==> config.mk <==
export PLATFORM = asap7
export DESIGN_NAME = sram16_dram_responder
export DESIGN_NICKNAME = d
export VERILOG_FILES = /design/src/rtl/sram16_dram_responder.sv
export SDC_FILE = /design/constraint.sdc
export NUM_CORES = 1
export LEC_CHECK = 0
export ABC_AREA = 0
export BUFFER_PORTS_ARGS = -buffer_cell BUFx4_ASAP7_75t_R
export CAP_MARGIN = 25
export CORE_MARGIN = 1.5
export CORE_UTILIZATION = 52
export CORNER = TC
export CTS_CLUSTER_DIAMETER = 25
export DETAILED_ROUTE_END_ITERATION = 8
export PLACE_DENSITY_LB_ADDON = 0.2
export SETUP_SLACK_MARGIN = 15.0
export SLEW_MARGIN = 10
export SYNTH_ARGS = -nofsm -noshare
export SYNTH_HDL_FRONTEND = slang
export SYNTH_SLANG_ARGS = --single-unit
export TNS_END_PERCENT = 10
==> constraint.sdc <==
# times in ps, capacitances in fF
create_clock -name clk -period 440 [get_ports clk]
set_input_delay 66 -clock clk [delete_from_list [all_inputs] [get_ports clk]]
set_output_delay 66 -clock clk [all_outputs]
set_load 5 [all_outputs]
==> src/rtl/sram16_dram_responder.sv <==
// Executes one 32-bit MCU DRAM request as up to two 16-bit async-SRAM accesses, then pulses dram_ack.
// Optional one-entry read buffer enabled by defining DRAM_RESP_RD_BUF_EN.
module sram16_dram_responder #(
    parameter int ADDR_BITS   = 22,
    parameter int WAIT_CYCLES = 2
) (
    input  logic                 clk,
    input  logic                 reset_n,
    input  logic                 sync_reset,
    input  logic [ADDR_BITS-1:0] dram_mem_addr,
    input  logic                 dram_mem_read_en,
    input  logic                 dram_mem_write_en,
    input  logic [3:0]           dram_mem_byte_enable,
    input  logic [31:0]          dram_mem_write_data,
    output logic                 dram_ack,
    output logic [31:0]          dram_mem_read_data,
    output logic [ADDR_BITS:0]   sram_addr,
    output logic [15:0]          sram_dq_out,
    output logic                 sram_dq_oe,
    input  logic [15:0]          sram_dq_in,
    output logic                 sram_ce_n,
    output logic                 sram_oe_n,
    output logic                 sram_we_n,
    output logic                 sram_ub_n,
    output logic                 sram_lb_n,
    output logic [1:0]           dbg_state
);

    typedef enum logic [1:0] {IDLE = 2'd0, ACC_LO = 2'd1, ACC_HI = 2'd2, DONE = 2'd3} state_t;

    state_t                 state, state_nxt;
    logic [3:0]             cnt;
    logic                   phase_end;
    logic                   in_acc;
    logic                   req_wr;
    logic [ADDR_BITS-1:0]   req_addr;
    logic [3:0]             req_be;
    logic [31:0]            req_wdata;
    logic                   accept;
    logic                   hit;
    logic [ADDR_BITS-1:0]   cur_addr;
    logic [31:0]            cur_wdata;
    logic                   cur_wr;

    assign phase_end = (cnt == 4'(WAIT_CYCLES));
    assign in_acc    = (state == ACC_LO) || (state == ACC_HI);
    assign accept    = (state == IDLE) && (dram_mem_read_en || dram_mem_write_en);
    assign dbg_state = state;

    // Phase address/data come straight from the request port when launching from IDLE.
    assign cur_addr  = (state == IDLE) ? dram_mem_addr       : req_addr;
    assign cur_wdata = (state == IDLE) ? dram_mem_write_data : req_wdata;
    assign cur_wr    = (state == IDLE) ? dram_mem_write_en   : req_wr;

`ifdef DRAM_RESP_RD_BUF_EN
    logic                 buf_valid;
    logic [ADDR_BITS-1:0] buf_addr;
    logic [31:0]          buf_data;

    assign hit = buf_valid && (buf_addr == dram_mem_addr);

    always_ff @(posedge clk or negedge reset_n) begin
        if (!reset_n) begin
            buf_valid <= 1'b0;
            buf_addr  <= '0;
            buf_data  <= '0;
        end else if (sync_reset) begin
            buf_valid <= 1'b0;
            buf_addr  <= '0;
            buf_data  <= '0;
        end else if (state == ACC_HI && !req_wr && phase_end) begin
            buf_valid <= 1'b1;
            buf_addr  <= req_addr;
            buf_data  <= {sram_dq_in, dram_mem_read_data[15:0]};
        end else if (state == IDLE && dram_mem_write_en && (|dram_mem_byte_enable) && hit) begin
            buf_valid <= 1'b0;
        end
    end
`else
    assign hit = 1'b0;
`endif

    always_comb begin
        state_nxt = state;
        case (state)
            IDLE: begin
                if (dram_mem_write_en) begin
                    if (|dram_mem_byte_enable[1:0])      state_nxt = ACC_LO;
                    else if (|dram_mem_byte_enable[3:2]) state_nxt = ACC_HI;
                    else                                 state_nxt = DONE;
                end else if (dram_mem_read_en) begin
                    state_nxt = hit ? DONE : ACC_LO;
                end
            end
            ACC_LO: if (phase_end) state_nxt = (!req_wr || (|req_be[3:2])) ? ACC_HI : DONE;
            ACC_HI: if (phase_end) state_nxt = DONE;
            DONE:   state_nxt = IDLE;
            default: state_nxt = IDLE;
        endcase
    end

    // Writes pulse we_n low for WAIT_CYCLES clocks, leaving the last clock of the phase as hold.
    always_comb begin
        dram_ack   = (state == DONE);
        sram_ce_n  = 1'b1;
        sram_oe_n  = 1'b1;
        sram_we_n  = 1'b1;
        sram_ub_n  = 1'b1;
        sram_lb_n  = 1'b1;
        sram_dq_oe = 1'b0;
        if (in_acc) begin
            sram_ce_n = 1'b0;
            if (req_wr) begin
                sram_dq_oe = 1'b1;
                sram_we_n  = phase_end;
                sram_lb_n  = (state == ACC_HI) ? ~req_be[2] : ~req_be[0];
                sram_ub_n  = (state == ACC_HI) ? ~req_be[3] : ~req_be[1];
            end else begin
                sram_oe_n = 1'b0;
                sram_ub_n = 1'b0;
                sram_lb_n = 1'b0;
            end
        end
    end

    always_ff @(posedge clk or negedge reset_n) begin
        if (!reset_n) begin
            state              <= IDLE;
            cnt                <= '0;
            req_wr             <= 1'b0;
            req_addr           <= '0;
            req_be             <= '0;
            req_wdata          <= '0;
            dram_mem_read_data <= '0;
            sram_addr          <= '0;
            sram_dq_out        <= '0;
        end else if (sync_reset) begin
            state              <= IDLE;
            cnt                <= '0;
            req_wr             <= 1'b0;
            req_addr           <= '0;
            req_be             <= '0;
            req_wdata          <= '0;
            dram_mem_read_data <= '0;
            sram_addr          <= '0;
            sram_dq_out        <= '0;
        end else begin
            state <= state_nxt;
            cnt   <= (in_acc && !phase_end) ? cnt + 4'd1 : 4'd0;
            if (accept) begin
                req_wr    <= dram_mem_write_en;
                req_addr  <= dram_mem_addr;
                req_be    <= dram_mem_byte_enable;
                req_wdata <= dram_mem_write_data;
            end
            if (state_nxt == ACC_LO && state != ACC_LO) begin
                sram_addr <= {cur_addr, 1'b0};
                if (cur_wr) sram_dq_out <= cur_wdata[15:0];
            end
            if (state_nxt == ACC_HI && state != ACC_HI) begin
                sram_addr <= {cur_addr, 1'b1};
                if (cur_wr) sram_dq_out <= cur_wdata[31:16];
            end
            if (in_acc && !req_wr && phase_end) begin
                if (state == ACC_LO) dram_mem_read_data[15:0]  <= sram_dq_in;
                else                 dram_mem_read_data[31:16] <= sram_dq_in;
            end
`ifdef DRAM_RESP_RD_BUF_EN
            if (state == IDLE && !dram_mem_write_en && dram_mem_read_en && hit)
                dram_mem_read_data <= buf_data;
`endif
        end
    end

endmodule
==> results of run 1 <==
-- layout make-up --
cell class / instances / area, sq um / share of cell area
Multi-Input combinational cell: 416 / 42.47 / 0.3286
Timing Repair Buffer: 174 / 17.70 / 0.1369
Clock inverter: 10 / 0.8165 / 0.006317
Tap cell: 102 / 2.974 / 0.02301
Tie cell: 136 / 5.949 / 0.04602
Inverter: 82 / 3.616 / 0.02798
Sequential cell: 136 / 51.55 / 0.3989
Clock buffer: 22 / 4.170 / 0.03226
-- sequential cells by signal (all words and copies together) (netlist names) --
register            count
dram_mem_read_data     32
cnt                     4
sram_dq_out            16
req_addr               22
req_wdata              32
req_be                  4
sram_addr              23
req_wr                  1
dbg_state               2
-- cells by family after synthesis --
| logic type | after synthesis | synth area share |
|---|---|---|
| AOI/OAI and AO/OA | 229 | 0.2505 |
| xor gates and xnor gates | 3 | 0.004708 |
| buffers and inverters | 140 | 0.07960 |
| DFF | 136 | 0.5044 |
| other | 1 | 0.0004280 |
| and+or+nand+nor | 184 | 0.1603 |
-- cells in the mapped netlist, drive strengths merged, types with 10 or more instances --
library cell / count
NOR2: 59
OA211: 113
DFFASRHQN: 136
AO21: 68
INV: 82
AO221: 23
AOI21: 17
NAND2: 68
AND2: 10
OR3: 18
AND3: 20
BUF: 58
-- through the flow --
step / setup WS [ps] / cells / utilization / area, sq um
after global routing: 42.57 / 1078 / 0.6711 / 129.3
after global placement: 63.35 / 1046 / 0.6452 / 124.3
final: 56.27 / 1078 / 0.6711 / 129.3
after floorplan: 103.2 / 828 / - / 108.1
after detailed placement: 57.96 / 1046 / 0.6452 / 124.3
after CTS: 54.31 / 1078 / 0.6711 / 129.3
-- power breakdown --
part / switching, mW / internal (mW)
Combinational: 0.315 / 0.239
Clock: 0.150 / 0.202
Sequential: 0.0389 / 0.361
Total: 0.503 / 0.802
-- metal layers --
layer / routed length [um] / vias up / GRT usage
M1: - / 2799 / -
M2: 823 / 4213 / 0.2277
M3: 1102 / 567 / 0.1879
M4: 258 / 121 / 0.03071
M5: 106 / 0 / 0.03198
M6: 0 / 0 / 0
M7: 0 / - / 0
-- layout by cell type (no fill, tap or decap), drive strengths merged --
cell type	n
OA31	1
BUF	196
OA21	3
TIEHI	136
AND3	20
DFFASRHQN	136
XNOR2	2
NAND2	68
AO221	23
OR5	1
OR2	2
OA211	113
AO21	68
INV	92
AOI21	17
AND4	3
NOR2	59
OAI21	1
AOI221	1
AOI22	2
XOR2	1
AND2	10
OR3	18
OR4	3
-- final timing paths --
check	depth (start not counted)	from	endpoint	slack, ps
max	7	dbg_state[1]	sram_dq_out[12]	56
min	1	reset_n	dram_mem_read_data[8]	0.9
max reg2reg	7	dbg_state[1]	sram_dq_out[12]	56
min reg2reg	2	dram_mem_read_data[7]	dram_mem_read_data[7]	69
max in group asynchronous	2	reset_n	sram_addr[12]	282
min in group clk	3	dram_mem_read_en	req_wr	21
==> summary.txt, run 1 <==
Synth
  • Synthesized area per cell: 0.1475 sq um
  • Synth top area cells: DFFASRHQNx1 (50%), OA211x2 (13%), AO21x1 (5.8%)
  • Yosys reg bits: around 140
  • Post-Syn Area: 102.2 sq um
  • Yosys top cell by area: DFFASRHQNx1
  • Post-synth ARST share: 1.000
  • Synth Warn #: 1
  • Sequential share of the synthesized area: 0.5044
  • Mapped Cells: slightly below 700
  • Yosys cell types: 30
  • Top FF cell, synth: DFFASRHQNx1
  • Synth top area share: 0.5044

Timing
  • # setup viols final: 0
  • Tightest Pin Transition: 240.9 ps
  • Fin. max-slew vios: 0
  • Unrepaired setup endpoints after global routing: no
  • Fmax achieved: 2606 MHz
  • Worst rel slew slack: 0.2471
  • Final hold vios: 0
  • Tmin final: 383.7 ps
  • WHS: roughly 0.9 ps
  • Clock skew: approximately 5.5 ps
  • Total Neg Setup Slack: 0 ps
  • Fin crit share: 0.8721

Detailed routing
  • Vias: 7700
  • First drt pass iteration count: 4
  • Vias/cell: slightly above 7
  • Total length of routed wires: 2290 um
  • Remaining antenna violation count after routing: 0
  • DR WL/cell: 2.124 um
  • # DRC: 0
  • 1st-iter DRT viols: 271

GRT
  • First-pass GRT wire length: between 3000 and 4000 um
  • Total gr overflow: 0
  • Vias in the first global route: 6900
  • Largest net degree at the start of global routing: 117
  • Total GRT Usage: 0.09711

Critical path
  • Crit path capture type: flop
  • Crit-path max FO: 33
  • CP bufs+invs: 2
  • CP required: 504 ps
  • CP top delay family: simple AND/OR/NAND/NOR gates
  • Critical-path top delay cell: DFFASRHQNx1
  • Max incr delay on CP: between 80 and 90 ps
  • Worst setup SP type: flop
  • Critical-path cell list: AND2x2 -> BUFx3 -> AND2x2 -> AO21x1 -> BUFx3 -> NOR2x2 -> OA211x2
  • Critical path class: flop to flop
  • Crit path DAT: 447 ps

Flow run
  • Max cap viols: 0

Floorplan
  • Num rows: between 50 and 60
  • # IOs: approximately 160
  • Initial Utilization: 0.5307
  • DIE AREA: 289.6 sq um
  • Die width: 17.02 um
  • Die Y: 17.02 um
  • Core Region: between 150 and 200 sq um

Power
  • Pwr per Cell Area: 10100 mW/mm^2
  • Overall Power: 1.305 mW
  • Peak VDD IR: 3.591 mV
  • LEAKAGE: approximately 92 nW

Placement
  • GP Congestion: 0.5711
  • IO Port Bufs: 158
  • Dpl hpwl: between 1500 and 2000 um

Clocking
  • TritonCTS clock tree: done
  • Maximum root-to-sink buffer count: 2
  • CTS hold repair buffers: 0
  • Setup Fix Bufs, Post-CTS: 0
  • Total clock sinks: between 100 and 150
  • Gates resized, CTS repair: 0
  • Reg clk slew, reported paths: around 16 ps
  • Inserted Clock Buffers: 17
  • Number of H-tree levels: 4
  • Skew-Pair Late Insertion Delay: 84 ps
  • CTS root buffer: BUFx4

Finish
  • Area grow syn2layout: 26.46%
  • Share of layout cells above drive strength 1: 0.3504
  • N_diodes: 0
  • Final #Nets: approximately 1000
  • Fillers: 1055

Hold path
  • Min-delay worst type: input port to async pin

Outcome
  • Status: finished clean
Power figures use the tool's default switching activity.
==> run 2: changes to the inputs <==
==> constraint.sdc (replaced) <==
# times in ps, capacitances in fF
create_clock -name clk -period 440 [get_ports clk]
set_input_delay 88 -clock clk [delete_from_list [all_inputs] [get_ports clk]]
set_output_delay 88 -clock clk [all_outputs]
set_load 5 [all_outputs]
==> summary.txt, run 2 (synthesis results as in run 1) <==
Detailed routing
  • 1st-iter DRT viols: about 240
  • Vias/cell: 7.210
  • Total length of routed wires: 2274 um
  • Vias: 7772
  • First drt pass iteration count: 4
  • # DRC: 0
  • Remaining antenna violation count after routing: 0
  • DR WL/cell: between 2 and 2.5 um

Finish
  • Layout Cells excl Fill: 1078
  • Commonest non-fill, non-tap cell in the layout: BUFx4
  • Biggest regs: dram_mem_read_data x32, req_wdata x32, sram_addr x23
  • Share of layout cells above drive strength 1: 0.3504
  • Final #Nets: 1043
  • Fin util: 0.6775
  • N_diodes: 0
  • Most frequent cells in the layout: BUFx4 (159), DFFASRHQNx1 (136), TIEHIx1 (136)
  • Area grow syn2layout: 27.66%

Timing
  • Final hold vios: 0
  • Unrepaired setup endpoints after global routing: no
  • Tightest Pin Transition: around 180 ps
  • # setup viols final: 0
  • Total Neg Setup Slack: 0 ps
  • Tmin final: 405.3 ps
  • Fin. max-slew vios: 0
  • Worst rel slew slack: 0.4264
  • Clock skew: approximately 4.8 ps
  • Fmax achieved: between 2000 and 2500 MHz
  • Fin crit share: 0.9212

Critical path
  • R2R cell count: 7
  • Worst setup SP type: flop
  • Reg-to-reg startpoint: dbg_state[1]
  • CP required: around 350 ps
  • Critical path class: flop to output pin
  • Critical Path Source: dbg_state[1]
  • Crit-path max FO: 12
  • Crit path DAT: 317 ps
  • Crit path capture type: output pin

Placement
  • IO Port Bufs: 158
  • Dpl hpwl: roughly 1600 um
  • GP Congestion: 0.5697
  • Placed insts: around 1000

Clocking
  • Reg clk slew, reported paths: 15 ps
  • Total clock sinks: 136
  • Maximum root-to-sink buffer count: 2
  • Gates resized, CTS repair: 0
  • Skew-Pair Late Insertion Delay: 83 ps
  • Number of H-tree levels: 4
  • Setup Fix Bufs, Post-CTS: 0
  • Inserted Clock Buffers: 17
  • CTS hold repair buffers: 0
  • CTS root buffer: BUFx4
  • TritonCTS clock tree: done

Floorplan
  • Initial Utilization: 0.5307
  • # IOs: roughly 160
  • Die Y: about 17 um
  • Die width: 17.02 um
  • DIE AREA: a little under 300 sq um
  • Num rows: 51
  • Core Region: 192.6 sq um

Flow run
  • Max cap viols: 0

Power
  • Peak VDD IR: approximately 3.1 mV
  • LEAKAGE: about 95 nW
  • Pwr per Cell Area: 10260 mW/mm^2

GRT
  • Largest net degree at the start of global routing: 117
  • Total GRT Usage: 0.09446
  • Total gr overflow: 0
  • Vias in the first global route: 6732
  • First-pass GRT wire length: approximately 3500 um

Hold path
  • Min-delay worst type: input port to async pin

Outcome
  • Status: finished clean
-- run 2: changes by cell type in the layout (fill, tap and decap cells not counted) --
cell and change:
INVx4 -3, BUFx10 +5, BUFx6f -1, INVx5 -1, BUFx24 +2, INVx3 -2
BUFx2 +1, BUFx3 -1
-- run 2: layout make-up --
class                   count  area (sq um)
clock inverters             4        0.3062
well taps                 102         2.974
tie cells                 136         5.949
repair buffers            175         18.55
multi-input cells         416         42.47
flip-flops and latches    136         51.55
inverters                  82         3.616
clock buffers              27         5.059
fillers                  1026         62.11
-- run 2: final timing paths --
check | endpoint | slack, ps
max | sram_ub_n | 35
min | dram_mem_read_data[10] | 32
max reg2reg | sram_dq_out[3] | 67
min reg2reg | dram_mem_read_data[5] | 70
max in group asynchronous | sram_addr[12] | 291
min in group clk | req_wr | 42
-- run 2: report_power, final --
group,internal (mW),total (mW),switching [mW]
registers,0.361,0.400,0.0392
clock network,0.236,0.379,0.142
logic,0.247,0.561,0.314
-- run 2: layer usage --
layer,routed length (um),part of all wire,GRT usage,vias up
M1,-,-,-,2800
M2,834,0.37,0.2237,4276
M3,1092,0.48,0.1821,586
M4,253,0.11,0.02948,108
M5,93,0.041,0.03015,2
M6,0,0,0,0
M7,0,0,0,-
-- run 2: critical path, stage by stage, from the launching register on --
cell and delay, ps:
DFFASRHQNx1 86, INVx2 19, AND2x2 39, BUFx3 37, AOI22x1 19, BUFx4 32
-- run 2: stage by stage --
step | setup WS [ps] | area (sq um) | hold slack [ps] | total power [mW]
finish | 34.66 | 130.5 | 31.79 | 1.339
global route | 18.22 | 130.5 | 30.63 | 1.382
CTS | 32.02 | 129.6 | 34.53 | 1.336
detailed placement | 73.17 | 124.2 | 69.53 | 0.9569
global placement | 75.01 | 124.2 | 69.57 | 0.9538
floorplan | 101.8 | 108.1 | 66.84 | 0.8235
==> run 3: changes to the inputs <==
Settings changed: RECOVER_POWER from default to 25, TNS_END_PERCENT 10 to 20.
==> summary.txt, run 3 (synthesis results as in run 1) <==
Outcome
  • Status: finished clean

Critical path
  • CP top delay family: buffers and inverters
  • RR Endpoint: sram_dq_out[3]
  • CP required: about 350 ps
  • Critical-path top delay cell: DFFASRHQNx1
  • Reg-to-reg startpoint: dbg_state[1]
  • Crit path capture type: output pin
  • Max incr delay on CP: 86 ps
  • Critical-path cell list: INVx2 -> AND2x2 -> BUFx3 -> AOI22x1 -> BUFx4
  • CP bufs+invs: 3
  • Reg2Reg Setup Slack: 67 ps
  • Crit path DAT: 317 ps
  • R2R cell count: 7
  • Crit-path max FO: 12
  • Critical path class: flop to output pin
  • Worst setup SP type: flop

Hold path
  • Hold Path Depth: 3
  • Hold Crit Start: dram_mem_read_en
  • Hold endpoint: req_wr
  • Min-delay worst type: input port to flop

GRT
  • Largest net degree at the start of global routing: 117
  • Total GRT Usage: 0.09446
  • Total gr overflow: 0
  • First-pass GRT wire length: roughly 3500 um
  • Vias in the first global route: 6732
  • M4 layer usage reported by global route: 0.02948
  • M2 GRT Util: 0.2237
  • GR peak layer: M2
  • GR Util M3: 0.1821

Floorplan
  • Num rows: 51
  • DIE AREA: 289.6 sq um
  • Die width: 17.02 um
  • # IOs: 159
  • Die Y: 17.02 um
  • Core Region: 192.6 sq um
  • Initial Utilization: 0.5307

Finish
  • Commonest non-fill, non-tap cell in the layout: BUFx4
  • Area grow syn2layout: 27.50%
  • N_diodes: 0
  • Fillers: 1028
  • FF/Latch Area: 51.55 sq um
  • Share of layout cells above drive strength 1: 0.3504
  • Multi-input combinational cell area: 42.47 sq um
  • Most frequent cells in the layout: BUFx4 (158), DFFASRHQNx1 (136), TIEHIx1 (136)
  • Final #Nets: 1043
  • Biggest regs: dram_mem_read_data x32, req_wdata x32, sram_addr x23

Detailed routing
  • M4 wire length: between 200 and 300 um
  • Vias: ~8000
  • M2 WL: 834 um
  • M3 WL: 1092 um
  • Total length of routed wires: 2274 um
  • First drt pass iteration count: 4
  • Remaining antenna violation count after routing: 0
  • # DRC: 0
  • 1st-iter DRT viols: 238
  • DR WL/cell: 2.109 um
  • Vias/cell: 7.210

Timing
  • Clock skew: 4.753 ps
  • Tightest Pin Transition: 312.9 ps
  • Worst rel slew slack: 0.02220
  • # setup viols final: 0
  • Fin. max-slew vios: 0
  • Setup slack after layout: 34.66 ps
  • Final hold vios: 0
  • Unrepaired setup endpoints after global routing: no
  • Total Neg Setup Slack: 0 ps
  • Tmin final: 405.3 ps
  • Fmax achieved: 2467 MHz
  • Fin crit share: 0.9212

Placement
  • DP Worst Slack: 73.17 ps
  • Dpl hpwl: 1567 um
  • IO Port Bufs: 158
  • GP Congestion: 0.5697

Clocking
  • TritonCTS clock tree: done
  • Number of H-tree levels: 4
  • CTS root buffer: BUFx4
  • Maximum root-to-sink buffer count: 2
  • Total clock sinks: 136
  • CTS hold repair buffers: 0
  • Skew-Pair Late Insertion Delay: 83 ps
  • Reg clk slew, reported paths: between 10 and 15 ps
  • Gates resized, CTS repair: 0
  • Inserted Clock Buffers: 17
  • Setup Fix Bufs, Post-CTS: 0

Power
  • Int Pwr: 0.8431 mW
  • Power share of the sequential group: 0.299
  • Clk network pwr share: 0.283
  • Pwr per Cell Area: roughly 10000 mW/mm^2
  • Peak VDD IR: 3.084 mV
  • Sw Ratio: 0.3702
  • Comb pwr share: 0.419
  • LEAKAGE: 94.23 nW
  • NetSw: 0.4957 mW

Flow run
  • Max cap viols: 0
run 3: cell types whose count changed in the layout (fill, tap and decap cells not counted):
cell and delta:
BUFx4 -1, BUFx10 -1, BUFx2 +2
run 3: how the worst max path moves through the flow:
stage	cells after the start	from	endpoint	slack, ps
2_1_floorplan	8	dram_mem_write_en	sram_addr[13]	102
3_3_place_gp	8	dram_mem_write_en	sram_addr[4]	75
3_5_place_dp	8	dram_mem_write_en	sram_addr[3]	73
4_1_cts	5	dbg_state[1]	sram_ub_n	32
5_1_grt	5	dbg_state[1]	sram_ub_n	18
6_report	5	dbg_state[1]	sram_ub_n	35
run 3: cell type report:
cell class              instances  share of cell area
inverters                      82             0.02775
tie cells                     136             0.04565
clock buffers                  27             0.03882
clock inverters                 4            0.002350
repair buffers                175              0.1411
well taps                     102             0.02282
flip-flops and latches        136              0.3956
multi-input cells             416              0.3259
run 3: power by group through the flow:
stage	Sequential [mW]	Clock [mW]	Combinational (mW)
5_1_grt	0.403	0.392	0.586
3_5_place_dp	0.405	0	0.552
2_1_floorplan	0.399	0	0.424
4_1_cts	0.400	0.382	0.554
6_report	0.400	0.379	0.560
3_3_place_gp	0.404	0	0.549
run 3: stage by stage:
step           std cells  cell area (sq um)  power (mW)  hold WS (ps)    util
4_1_cts             1076              129.6       1.336         34.53  0.6730
5_1_grt             1078              130.3       1.381         36.96  0.6767
2_1_floorplan        828              108.1      0.8235         66.84       -
3_3_place_gp        1045              124.2      0.9538         69.57  0.6451
6_report            1078              130.3       1.339         41.58  0.6767
3_5_place_dp        1045              124.2      0.9569         69.53  0.6451
run 3: metal layers:
metal,part of all wire,vias to the layer above
M7,0,-
M4,0.11,108
M3,0.48,586
M1,-,2800
M5,0.041,2
M2,0.37,4276
M6,0,0
run 3: worst reg2reg max path: stages (launching register included):
cell,delay (ps)
DFFASRHQNx1,86
AND2x2,37
BUFx3,53
BUFx24,70
NOR2x1,31
AO21x1,25
OR3x1,29
OA211x2,35
